--- src/rtl/fpalu_pkg.sv ---
`default_nettype none
// ============================================================================
// Module      : fpalu_pkg
// Description : Shared encodings for the FP add/mul scheduler.
// Revision    : 1.0
// ============================================================================
package fpalu_pkg;

    localparam int FP_W = 32;

    localparam logic [1:0] S_IDLE = 2'd0;
    localparam logic [1:0] S_EXEC = 2'd1;
    localparam logic [1:0] S_RESP = 2'd2;

    localparam logic OP_ADD = 1'b0;
    localparam logic OP_MUL = 1'b1;

    typedef enum logic [1:0] {
        ST_IDLE = S_IDLE,
        ST_EXEC = S_EXEC,
        ST_RESP = S_RESP
    } state_e;

endpackage
`default_nettype wire

--- src/rtl/fpalu_rr_arb.sv ---
`default_nettype none
// ============================================================================
// Module      : fpalu_rr_arb
// Description : Combinational 2-way round-robin arbiter; history kept by parent.
// Revision    : 1.0
// ============================================================================
module fpalu_rr_arb (
    input  logic [1:0] valid,
    input  logic       last_grant,
    output logic [1:0] grant
);

    always_comb begin
        grant = 2'b00;
        case (valid)
            2'b01:   grant = 2'b01;
            2'b10:   grant = 2'b10;
            // On a tie the requester that was not served last wins.
            2'b11:   grant = last_grant ? 2'b01 : 2'b10;
            default: grant = 2'b00;
        endcase
    end

endmodule
`default_nettype wire

--- src/rtl/fpalu_sched.sv ---
`default_nettype none
// ============================================================================
// Module      : fpalu_sched
// Description : Two-client scheduler for one shared FP add/mul datapath.
// Revision    : 1.0
// ============================================================================
module fpalu_sched
    import fpalu_pkg::*;
#(
    parameter int LAT = 2,
    parameter int CW  = 2
) (
    input  logic            clock,
    input  logic            reset,
    input  logic            req0_valid,
    output logic            req0_ready,
    input  logic [FP_W-1:0] req0_a,
    input  logic [FP_W-1:0] req0_b,
    input  logic            req0_op,
    input  logic            req1_valid,
    output logic            req1_ready,
    input  logic [FP_W-1:0] req1_a,
    input  logic [FP_W-1:0] req1_b,
    input  logic            req1_op,
    output logic [FP_W-1:0] alu_a,
    output logic [FP_W-1:0] alu_b,
    output logic            alu_op,
    input  logic [FP_W-1:0] alu_result,
    input  logic            alu_overflow,
    output logic            rsp_valid,
    input  logic            rsp_ready,
    output logic            rsp_id,
    output logic [FP_W-1:0] rsp_result,
    output logic            rsp_overflow,
    output logic            busy
);

    localparam logic [CW-1:0] CNT_LAST = CW'(LAT - 1);

    state_e          state_q, state_d;
    logic [CW-1:0]   cnt_q, cnt_d;
    logic            last_grant_q, last_grant_d;
    logic [FP_W-1:0] alu_a_q, alu_a_d;
    logic [FP_W-1:0] alu_b_q, alu_b_d;
    logic            alu_op_q, alu_op_d;
    logic            rsp_valid_q, rsp_valid_d;
    logic            rsp_id_q, rsp_id_d;
    logic [FP_W-1:0] rsp_result_q, rsp_result_d;
    logic            rsp_overflow_q, rsp_overflow_d;

    logic [1:0]      grant;
    logic [1:0]      hs;

    fpalu_rr_arb u_arb (
        .valid      ({req1_valid, req0_valid}),
        .last_grant (last_grant_q),
        .grant      (grant)
    );

    // Grant is only exposed while idle; grant already implies valid.
    assign hs         = (state_q == ST_IDLE) ? grant : 2'b00;
    assign req0_ready = hs[0];
    assign req1_ready = hs[1];

    always_comb begin
        state_d        = state_q;
        cnt_d          = cnt_q;
        last_grant_d   = last_grant_q;
        alu_a_d        = alu_a_q;
        alu_b_d        = alu_b_q;
        alu_op_d       = alu_op_q;
        rsp_valid_d    = rsp_valid_q;
        rsp_id_d       = rsp_id_q;
        rsp_result_d   = rsp_result_q;
        rsp_overflow_d = rsp_overflow_q;

        case (state_q)
            ST_IDLE: begin
                if (hs != 2'b00) begin
                    alu_a_d      = hs[1] ? req1_a  : req0_a;
                    alu_b_d      = hs[1] ? req1_b  : req0_b;
                    alu_op_d     = hs[1] ? req1_op : req0_op;
                    rsp_id_d     = hs[1];
                    last_grant_d = hs[1];
                    cnt_d        = '0;
                    state_d      = ST_EXEC;
                end
            end
            ST_EXEC: begin
                if (cnt_q == CNT_LAST) begin
                    rsp_result_d   = alu_result;
                    rsp_overflow_d = alu_overflow;
                    rsp_valid_d    = 1'b1;
                    state_d        = ST_RESP;
                end else begin
                    cnt_d = cnt_q + CW'(1);
                end
            end
            ST_RESP: begin
                if (rsp_ready) begin
                    rsp_valid_d = 1'b0;
                    state_d     = ST_IDLE;
                end
            end
            default: state_d = ST_IDLE;
        endcase
    end

    always_ff @(posedge clock or posedge reset) begin
        if (reset) begin
            state_q        <= ST_IDLE;
            cnt_q          <= '0;
            last_grant_q   <= 1'b1;
            alu_a_q        <= '0;
            alu_b_q        <= '0;
            alu_op_q       <= 1'b0;
            rsp_valid_q    <= 1'b0;
            rsp_id_q       <= 1'b0;
            rsp_result_q   <= '0;
            rsp_overflow_q <= 1'b0;
        end else begin
            state_q        <= state_d;
            cnt_q          <= cnt_d;
            last_grant_q   <= last_grant_d;
            alu_a_q        <= alu_a_d;
            alu_b_q        <= alu_b_d;
            alu_op_q       <= alu_op_d;
            rsp_valid_q    <= rsp_valid_d;
            rsp_id_q       <= rsp_id_d;
            rsp_result_q   <= rsp_result_d;
            rsp_overflow_q <= rsp_overflow_d;
        end
    end

    assign alu_a        = alu_a_q;
    assign alu_b        = alu_b_q;
    assign alu_op       = alu_op_q;
    assign rsp_valid    = rsp_valid_q;
    assign rsp_id       = rsp_id_q;
    assign rsp_result   = rsp_result_q;
    assign rsp_overflow = rsp_overflow_q;
    assign busy         = (state_q != ST_IDLE);

endmodule
`default_nettype wire
--- config.mk ---
export PLATFORM = asap7
export DESIGN_NAME = fpalu_sched
export DESIGN_NICKNAME = d
export VERILOG_FILES = /design/src/rtl/fpalu_pkg.sv /design/src/rtl/fpalu_rr_arb.sv /design/src/rtl/fpalu_sched.sv
export SDC_FILE = /design/constraint.sdc
export NUM_CORES = 1
export LEC_CHECK = 0
export BUFFER_PORTS_ARGS = -buffer_cell BUFx2_ASAP7_75t_R
export CAP_MARGIN = 10
export CELL_PAD_IN_SITES_DETAIL_PLACEMENT = 2
export CELL_PAD_IN_SITES_GLOBAL_PLACEMENT = 2
export CORE_ASPECT_RATIO = 0.5
export CORE_UTILIZATION = 31
export CORNER = BC
export CTS_BUF_LIST = BUFx8_ASAP7_75t_R
export DETAILED_ROUTE_END_ITERATION = 6
export GPL_TIMING_DRIVEN = 0
export PLACE_DENSITY_LB_ADDON = 0.1
export SYNTH_ARGS = -nofsm -noshare
export SYNTH_HDL_FRONTEND = slang
export SYNTH_SLANG_ARGS = --single-unit
--- constraint.sdc ---
# times in ps, capacitances in fF
create_clock -name clock -period 395 [get_ports clock]
set_input_delay 79 -clock clock [delete_from_list [all_inputs] [get_ports clock]]
set_output_delay 79 -clock clock [all_outputs]
set_load 5 [all_outputs]
**Word level (Yosys, flattened, before mapping)**

Cells that the tools add are included.

- Register bits: 105
- Input port bits: 168
- Logic and storage cells: 47

- $add $sub $neg: 1
- Equal/unequal tests: 10
- Muxes and demuxes: 16
- Reduce and logical (&&, ||, !) cells: 10

Operator list:

| kind | number |
|---|---|
| $mux W32 | 2 |
| $mux W2 | 7 |
| $pmux W2 S3 | 2 |
| $reduce_and A3 Y1 | 3 |
| $reduce_bool A2 Y1 | 4 |
| $eq A2 B1 Y1 const B | 3 |
| $eq A2 B2 Y1 const B | 3 |
| $ne A2 B2 Y1 const B | 3 |
| $pmux W2 S2 | 1 |
| $reduce_and A2 Y1 | 2 |
| $mux W1 | 3 |
| $add A2 B1 Y2 const B | 1 |
| $logic_not A2 Y1 | 1 |
| $ne A2 B1 Y1 const B | 1 |
| $pmux W1 S2 | 1 |

**Logic depth before layout (Yosys ltp)**

Gate-level depths: netlist (run 1).

- Word-level depth: 6
- Mapped depth: 7
- Gate-level depth less buffers: 5

**Hierarchy**

A second synthesis (run 1) with hierarchy kept.

- Cells, all modules: 613
- Area, all modules: 83.441 um^2

By module, submodules not included:

| module | instances | cells an instance | area each (um^2) | seq. area each (um^2) |
|---|---|---|---|---|
| fpalu_sched | 1 | 610 | 83.164 | 39.803 |
| fpalu_rr_arb | 1 | 3 | 0.277 | 0.000 |

**Least setup slack after synthesis (run 1)**

Ideal clock, no wire load.

- Path type: input port to output port
- From: input port req1_valid
- To: output port req1_ready
- Arrival time: 150.3 ps
- Data required time: 316.0 ps
- Slack: 165.7 ps
- Cell stages on the path: 4
- Buffers on the path: 1
- Cells stage by stage: INVx1 AO211x2 INVx2 BUFx2

- Cells in the longest elaborated chain, start to end: 3
- Elaborated cells between the ends (all ways): 5

RTL lines:

| item | line | text |
|---|---|---|
| start: declaration | fpalu_sched.sv:20 | `input logic req1_valid,` |
| $eq A2 B2 Y1 / $eq A2 B1 Y1 (equally long branches) | fpalu_rr_arb.sv:15 | `case (valid)` |
| $pmux W2 S3 (*) | fpalu_rr_arb.sv:15 |  |
| $mux W2 (*) | fpalu_sched.sv:61 | `assign hs = (state_q == ST_IDLE) ? grant : 2'b00;` |
| end: declaration | fpalu_sched.sv:21 | `output logic req1_ready,` |

Every way passes the cells marked *; elsewhere a longest branch is shown, timed or not.

**Worst setup path after layout (run 1)**

- From: register state_q[1]
- To: output port req1_ready

- Cells in the longest elaborated chain, start to end: 2

RTL lines:

| item | line | text |
|---|---|---|
| start: declaration | fpalu_sched.sv:40 | `state_e state_q, state_d;` |
| start signal: assignment | fpalu_sched.sv:122 | `state_q <= state_d;` |
| $logic_not A2 Y1 | fpalu_sched.sv:61 |  |
| $mux W2 | fpalu_sched.sv:61 |  |

No other way between the ends.

==> results of run 1 <==
==> registers in the layout, summed over array words and instances (netlist names) <==
| name | count |
|---|---|
| state_q | 2 |
| rsp_overflow | 1 |
| alu_op | 1 |
| rsp_result | 32 |
| rsp_valid | 1 |
| rsp_id | 1 |
| last_grant_q | 1 |
| alu_b | 32 |
| cnt_q | 2 |
| alu_a | 32 |
==> where the power goes <==
part	internal [uW]	switching, uW
Combinational	592	945
Sequential	723	161
Clock	116	156
Total	1430	1260
==> worst max-delay path, cell delays in order, from the launching register on <==
cell	delay, ps
DFFASRHQNx1	62
NAND2x2	20
AO211x2	26
INVx2	9
BUFx2	28
BUFx2	28
==> cells in the mapped netlist <==
cell type and count:
AND3x1 3, AO211x2 1, AO21x1 3, AOI21x1 65, AOI22x1 65, BUFx2 11
BUFx3 11, BUFx4f 5, BUFx5 1, BUFx6f 8, BUFx8 1, DFFASRHQNx1 105
INVx1 108, INVx2 1, NAND2x1 101, NAND2x2 1, OA211x2 1, OA21x2 35
OAI21x1 3, OR3x1 1, OR4x1 1, TIEHIx1 1
==> layer usage <==
metal / share of wire [%] / GRT usage [%]
M2: 37 / 16.97
M3: 46 / 16.45
M4: 7.6 / 4.242
M5: 10 / 5.050
M6: 0 / 0
M7: 0 / 0
==> cells by family (layout without fill, tap and decap cells) <==
logic type | count (synthesis) | in the layout | share of synthesized area (%)
buffers and inverters | 146 | 434 | 10.81
and+or+nand+nor | 107 | 107 | 11.87
AOI/OAI and AO/OA | 173 | 173 | 27.17
other | 1 | 105 | 0.05505
DFF | 105 | 105 | 50.09
==> layout make-up <==
type / instances / area (um2) / area share, %
tie: 105 / 4.593 / 4.207
sequential: 105 / 39.80 / 36.46
inverter: 109 / 4.811 / 4.407
timing repair buffer: 272 / 20.32 / 18.62
buffer: 37 / 3.805 / 3.486
clock buffer: 9 / 1.575 / 1.442
clock inverter: 7 / 0.8456 / 0.7746
tap: 82 / 2.391 / 2.190
multi-input combinational: 280 / 31.03 / 28.42
==> worst min path at each step <==
stage	from	endpoint	slack, ps	depth (start not counted)
floorplan	rsp_valid$_DFFE_PP0P_	rsp_valid$_DFFE_PP0P_	37	1
finish	alu_a[24]$_DFFE_PP0P_	alu_a[24]$_DFFE_PP0P_	38	1
CTS	alu_b[29]$_DFFE_PP0P_	alu_b[29]$_DFFE_PP0P_	39	1
global placement	alu_b[2]$_DFFE_PP0P_	alu_b[2]$_DFFE_PP0P_	38	1
global route	alu_b[29]$_DFFE_PP0P_	alu_b[29]$_DFFE_PP0P_	39	1
detailed placement	alu_b[29]$_DFFE_PP0P_	alu_b[29]$_DFFE_PP0P_	38	1
==> stage by stage <==
step	total power, uW	hold slack, ps	worst slack (ps)	instance area, um2
finish	2694	38.46	92.45	109.2
global route	2804	39.31	83.28	109.2
CTS	2727	38.74	89.88	109.2
global placement	2444	38.19	-63.91	106.1
detailed placement	2453	38.49	120.7	106.8
floorplan	2061	37.10	41.78	84.01
==> results.md, run 1 <==
- WL/cell: 2.259 um
- Syn Inst Count: 532
- Share of layout cells above drive strength 1: 39.39%
- Top post-synthesis cells by area: DFFASRHQNx1 (50%), AOI22x1 (12%), NAND2x1 (11%)
- # DRC: 0
- Crit-path max FO: 10
- Type of origin of the critical path: flop
- Period minus WS final: 302.6 ps
- 1st-pass router iterations: 3
- Final ANT Viol Nets: 0
- Port bufs: 270
- Fmax: 3305 MHz
- Critical path capture point type: output port
- Critical path type: reg2out
- Area growth, synth to finish: 37.39%
- Num rows: 41
- Post-synth top area cell: DFFASRHQNx1
- Pwr per Cell Area: 24670 nW/um2
- Commonest non-fill, non-tap cell in the layout: BUFx2
- Max-slew violation count: 0
- TritonCTS Buffers: 9
- DR vias: 6325
- Cell area after synthesis: 79.46 um2
- DP Wirelength: 1796 um
- Largest net degree at the start of global routing: 47
- Final period util: 76.60%
- R2r setup slk: 192 ps
- Fin Setup TNS: 0 ps
- Synthesized flop and latch total: 105
- Number of vias per cell: 6.287
- Core region area: 249.9 um2
- Worst Setup SP: state_q[1]$_DFFE_PP0P_
- Clk Latency, worst-skew pair: 45 ps
- Skew final: 3.562 ps
- Dpl cells: 990
- Syn Area/Cell: 0.1494 um2
- Num ports: 271
- Relative slew slack: 70.63%
- Root buffer cell: BUFx8
- Global-route wire length before repair: 3494 um
- Commonest cells after routing, fill and taps aside: BUFx2 (281), INVx1 (108), DFFASRHQNx1 (105), TIEHIx1 (105), NAND2x1 (101)
- # fillers: 1671
- Final setup viols: 0
- Die Span Y: 13.32 um
- Post-CTS setup buffers: 0
- Synth warnings: 1
- Worst Hold Class: reg2reg
- Total track usage: 8.602%
- Die area: 328.2 um2
- Critical path required time: 316 ps
- M3 wire len: 1039 um
- Die width: 24.64 um
- WL final: 2273 um
- WL M2: 832 um
- Post-synthesis sequential area ratio: 50.09%
- Final nets: 1087
- Placer Congestion: 0.5401
- M4 Routed Length: 172 um
- RSZ-0062 raised after global routing: no
- Remaining Overflow, GRT: 0
- Final Core Density: 43.69%
- CTS tree: done
- RR Endpoint: alu_a[28]$_DFFE_PP0P_
- Vias in the first global route: 6647
- Netlist cell types: 22
- Reg2Reg Depth: 6
- Worst Max-Slew Pin Slew: 94.00 ps
- Crit path capture: req1_ready
- Final Hold Viols: 0
- Ant. Diodes: 0
- Worst IR Drop VDD: 5.582 mV
- Number of gates resized after CTS: 0
- TritonCTS sink count: 105
- Worst Path Arrival: 224 ps
- Synth top area share: 50.09%
- CTS HTree Levels: 3
- Finished Layout Cells: 1006
- Hold Buf Count CTS: 0
- Largest buffer count on any clock path: 2
- Static Leak: 0.05100 uW
- Initial DRC Count: 82
- Reg clk slew, reported paths: 16 ps
- Worst r2r src: state_q[1]$_DFFE_PP0P_
- Initial Utilization: 31.80%
- Outcome: finished, final reports clean
- Max cap viols: 0
No activity file was read; power rests on OpenSTA's default activity.
==> inputs of run 2 (changes only) <==
--- a/config.mk
+++ b/config.mk
@@ -5,12 +5,13 @@
 export SDC_FILE = /design/constraint.sdc
 export NUM_CORES = 1
 export LEC_CHECK = 0
+export ABC_AREA = 1
 export BUFFER_PORTS_ARGS = -buffer_cell BUFx2_ASAP7_75t_R
 export CAP_MARGIN = 10
 export CELL_PAD_IN_SITES_DETAIL_PLACEMENT = 2
 export CELL_PAD_IN_SITES_GLOBAL_PLACEMENT = 2
 export CORE_ASPECT_RATIO = 0.5
-export CORE_UTILIZATION = 31
+export CORE_UTILIZATION = 28
 export CORNER = BC
 export CTS_BUF_LIST = BUFx8_ASAP7_75t_R
 export DETAILED_ROUTE_END_ITERATION = 6
==> constraint.sdc (replaced) <==
# times in ps, capacitances in fF
create_clock -name clock -period 250 [get_ports clock]
set_input_delay 50 -clock clock [delete_from_list [all_inputs] [get_ports clock]]
set_output_delay 50 -clock clock [all_outputs]
set_load 5 [all_outputs]
==> run 2 against run 1 <==
Net effect: final area grew 8.1%; register-to-register slack lost 140 ps; clock-buffer cell count grew 1; power grew 66%; cell count grew 18%; largest cell class unchanged; largest power group unchanged.
==> results.md, run 2 <==
- Outcome: finished, final reports clean
- Synth top area share: 45.20% (-4.9 points)
- Placer Congestion: 0.5266 (-2.5%)
- M4 Routed Length: 182 um (+5.8%)
- Root buffer cell: BUFx8
- Total track usage: 8.503% (-0.099 points)
- Post-synth top area cell: DFFASRHQNx1
- Netlist cell types: 17 (-23%)
- Num rows: 46 (+12%)
- Syn Area/Cell: 0.1251 um2 (-16%)
- Reg clk slew, reported paths: 17 ps (about the same)
- Psw: 2204 uW (+75%)
- R2r setup slk: 51 ps (-141 ps)
- Count leader, synth: INVx1
- Global-route wire length before repair: 4105 um (+17%)
- Crit-path cells: NAND2x2, AOI21x1, BUFx3, BUFx2
- Reg power frac: 27.7% (-5.1 points)
- Num ports: 271 (unchanged)
- Hold Buf Count CTS: 0 (unchanged)
- Final Hold Viols: 0 (unchanged)
- DR vias: 7283 (+15%)
- Synthesized flop and latch total: 105 (unchanged)
- Largest net degree at the start of global routing: 45 (-4.3%)
- Post-synth top cells: INVx1 (206), DFFASRHQNx1 (105), NAND2x1 (104), OAI21x1 (101), AOI21x1 (69)
- 1st-pass router iterations: 4 (+1)
- Crit-path slowest cell: DFFASRHQNx1
- CTS tree: done
- Critical path type: reg2out
- M3 wire len: 1320 um (+27%)
- Crit path capture: req1_ready
- Reg2Reg Depth: 7 (+1)
- Ant. Diodes: 0 (unchanged)
- Pwr per Cell Area: 37930 nW/um2 (+54%)
- Die area: 393.7 um2 (+20%)
- Largest buffer count on any clock path: 2 (unchanged)
- Crit-path max FO: 14 (+4)
- Switching share of power: 49.24% (+2.4 points)
- Core region area: 310.5 um2 (+24%)
- Worst r2r src: state_q[0]$_DFFE_PP0P_
- Die width: 27.08 um (+9.9%)
- Type of origin of the critical path: flop
- Cell Int Power: 2272 uW (+59%)
- Top post-synthesis cells by area: DFFASRHQNx1 (45%), OAI21x1 (13%), NAND2x1 (10%)
- CTS HTree Levels: 3 (unchanged)
- DP Wirelength: 2142 um (+19%)
- Ys async rst share: 100.0% (unchanged)
- Share of layout cells above drive strength 1: 30.63% (-8.8 points)
- Port bufs: 270 (unchanged)
- Comb pwr share: 62.6% (+5.5 points)
- Cell area after synthesis: 88.06 um2 (+11%)
- Vias in the first global route: 7657 (+15%)
- Worst Path Arrival: 191 ps (-32 ps)
- Final period util: 96.48%
- Number of vias per cell: 6.125 (-2.6%)
- Skew final: 2.568 ps (-0.9932 ps)
- Syn Inst Count: 704 (+32%)
- Power Total: 4477 uW (+66%)
- TritonCTS sink count: 105 (unchanged)
- Ys flop type: DFFASRHQNx1
- Final ANT Viol Nets: 0 (unchanged)
- Worst Setup SP: state_q[0]$_DFFE_PP0P_
- Slowest cell delay on critical path: 55 ps (-7 ps)
- TritonCTS Buffers: 9 (unchanged)
- Synth warnings: 1 (unchanged)
- Initial DRC Count: 104 (+27%)
- Critical path capture point type: output port
- Clk Latency, worst-skew pair: 44 ps (about the same)
- Clk pwr share: 9.6% (-0.5 points)
- Worst IR Drop VDD: 6.529 mV (+17%)
- WL M2: 973 um (+17%)
- Area growth, synth to finish: 34.02%
- Worst Hold Class: in2reg
- Remaining Overflow, GRT: 0 (unchanged)
- # DRC: 0 (unchanged)
- Final nets: 1261 (+16%)
- Final setup viols: 0 (unchanged)
- Period minus WS final: 241.2 ps
- Max cap viols: 0 (unchanged)
- Die Span Y: 14.54 um (+9.2%)
- Post-synthesis sequential area ratio: 45.20% (-4.9 points)
- Static Leak: 0.05521 uW (+8.3%)
- Fmax: 4146 MHz
- WL final: 2709 um (+19%)
- Commonest non-fill, non-tap cell in the layout: BUFx2
- Relative slew slack: 69.55% (-1.1 points)
- Worst Max-Slew Pin Slew: 97.45 ps (+3.456 ps)
- WL/cell: 2.278 um (+0.84%)
- RR Endpoint: alu_a[4]$_DFFE_PP0P_
- Critical path required time: 200 ps (-116 ps)
- Hold slack: 14.87 ps (-23.59 ps)
- Commonest cells after routing, fill and taps aside: BUFx2 (293), INVx1 (205), DFFASRHQNx1 (105), TIEHIx1 (105), NAND2x1 (104)
- Max-slew violation count: 0 (unchanged)
- Initial Utilization: 28.36% (-3.4 points)
## run 2: changes by cell type after synthesis, moves of 2 or more
| cell | previous run | this run |
|---|---|---|
| BUFx2 | 11 | 26 |
| OA21x2 | 35 | 0 |
| AOI22x1 | 65 | 0 |
| BUFx6f | 8 | 4 |
| BUFx4f | 5 | 2 |
| NAND2x1 | 101 | 104 |
| INVx1 | 108 | 206 |
| AND3x1 | 3 | 65 |
| OAI21x1 | 3 | 101 |
| NOR2x1 | 0 | 2 |
| AOI21x1 | 65 | 69 |
## run 2: worst max-delay path: cells and delay by family (launching register included)
kind                   cells  cell delay [ps]
flip-flops                 1               55
buffers and inverters      2               54
AND/OR/NAND/NOR            1               21
AO/OA/AOI/OAI              1               10
## run 2: worst min path at each step
stage | startpoint | endpoint | cells after the start
global route | alu_result[16] | rsp_result[16]$_DFFE_PP0P_ | 3
detailed placement | cnt_q[1]$_DFFE_PP0P_ | cnt_q[1]$_DFFE_PP0P_ | 1
CTS | alu_result[17] | rsp_result[17]$_DFFE_PP0P_ | 3
global placement | cnt_q[1]$_DFFE_PP0P_ | cnt_q[1]$_DFFE_PP0P_ | 1
finish | alu_result[22] | rsp_result[22]$_DFFE_PP0P_ | 3
floorplan | cnt_q[1]$_DFFE_PP0P_ | cnt_q[1]$_DFFE_PP0P_ | 1
## run 2: power groups by stage
| stage | clock [uW] | combinational, uW | sequential, uW |
|---|---|---|---|
| 5_1_grt | 459 | 2960 | 1260 |
| 6_report | 431 | 2800 | 1240 |
| 3_5_place_dp | 0 | 2830 | 1260 |
| 2_1_floorplan | 0 | 2150 | 1250 |
| 3_3_place_gp | 0 | 2800 | 1260 |
| 4_1_cts | 440 | 2830 | 1250 |
## run 2: cell families (layout without fill, tap and decap cells)
kind of cell | after synthesis | after routing | synth area share, %
and+or+nand+nor | 174 | 174 | 17.37
buffers and inverters | 250 | 539 | 14.47
AOI/OAI and AO/OA | 174 | 174 | 22.91
other | 1 | 105 | 0.04967
DFF | 105 | 105 | 45.20
## run 2: area by class of cell
cell class	count	area, um2
plain buffers	42	3.660
flip-flops and latches	105	39.80
fillers	2032	192.5
clock inverters	5	0.3791
clock buffers	10	1.750
multi-input cells	348	35.47
inverters	207	9.098
tie cells	105	4.593
well taps	92	2.683
repair buffers	275	20.59
## run 2: timing repair
action | 4_1_cts | 5_1_grt
cloned | 0 | 0
resized for setup | 2 | 1
endpoints found under the setup margin | 2 | 2
setup buffers | 0 | 3
pin swaps | 0 | 1
## run 2: per-layer routing
metal / global-route usage [%] / up-vias / part of all wire (%)
M5: 4.340 / 2 / 8.6
M2: 16.75 / 3936 / 36
M7: 0 / - / 0
M6: 0 / 0 / 0
M3: 17.14 / 352 / 49
M4: 3.444 / 216 / 6.7
M1: - / 2777 / -
## run 2: per-stage QoR
step / TNS, ps / instances / worst slack [ps] / util [%] / area (um2)
after floorplan: 0 / 808 / 60.59 / - / 92.63
after global placement: -25.22 / 1170 / -25.22 / 37.03 / 115.0
after detailed placement: 0 / 1172 / 20.00 / 37.24 / 115.6
after CTS: 0 / 1186 / 4.198 / 37.91 / 117.7
after global routing: -0.04347 / 1189 / -0.04347 / 38.01 / 118.0
final: 0 / 1189 / 8.798 / 38.01 / 118.0
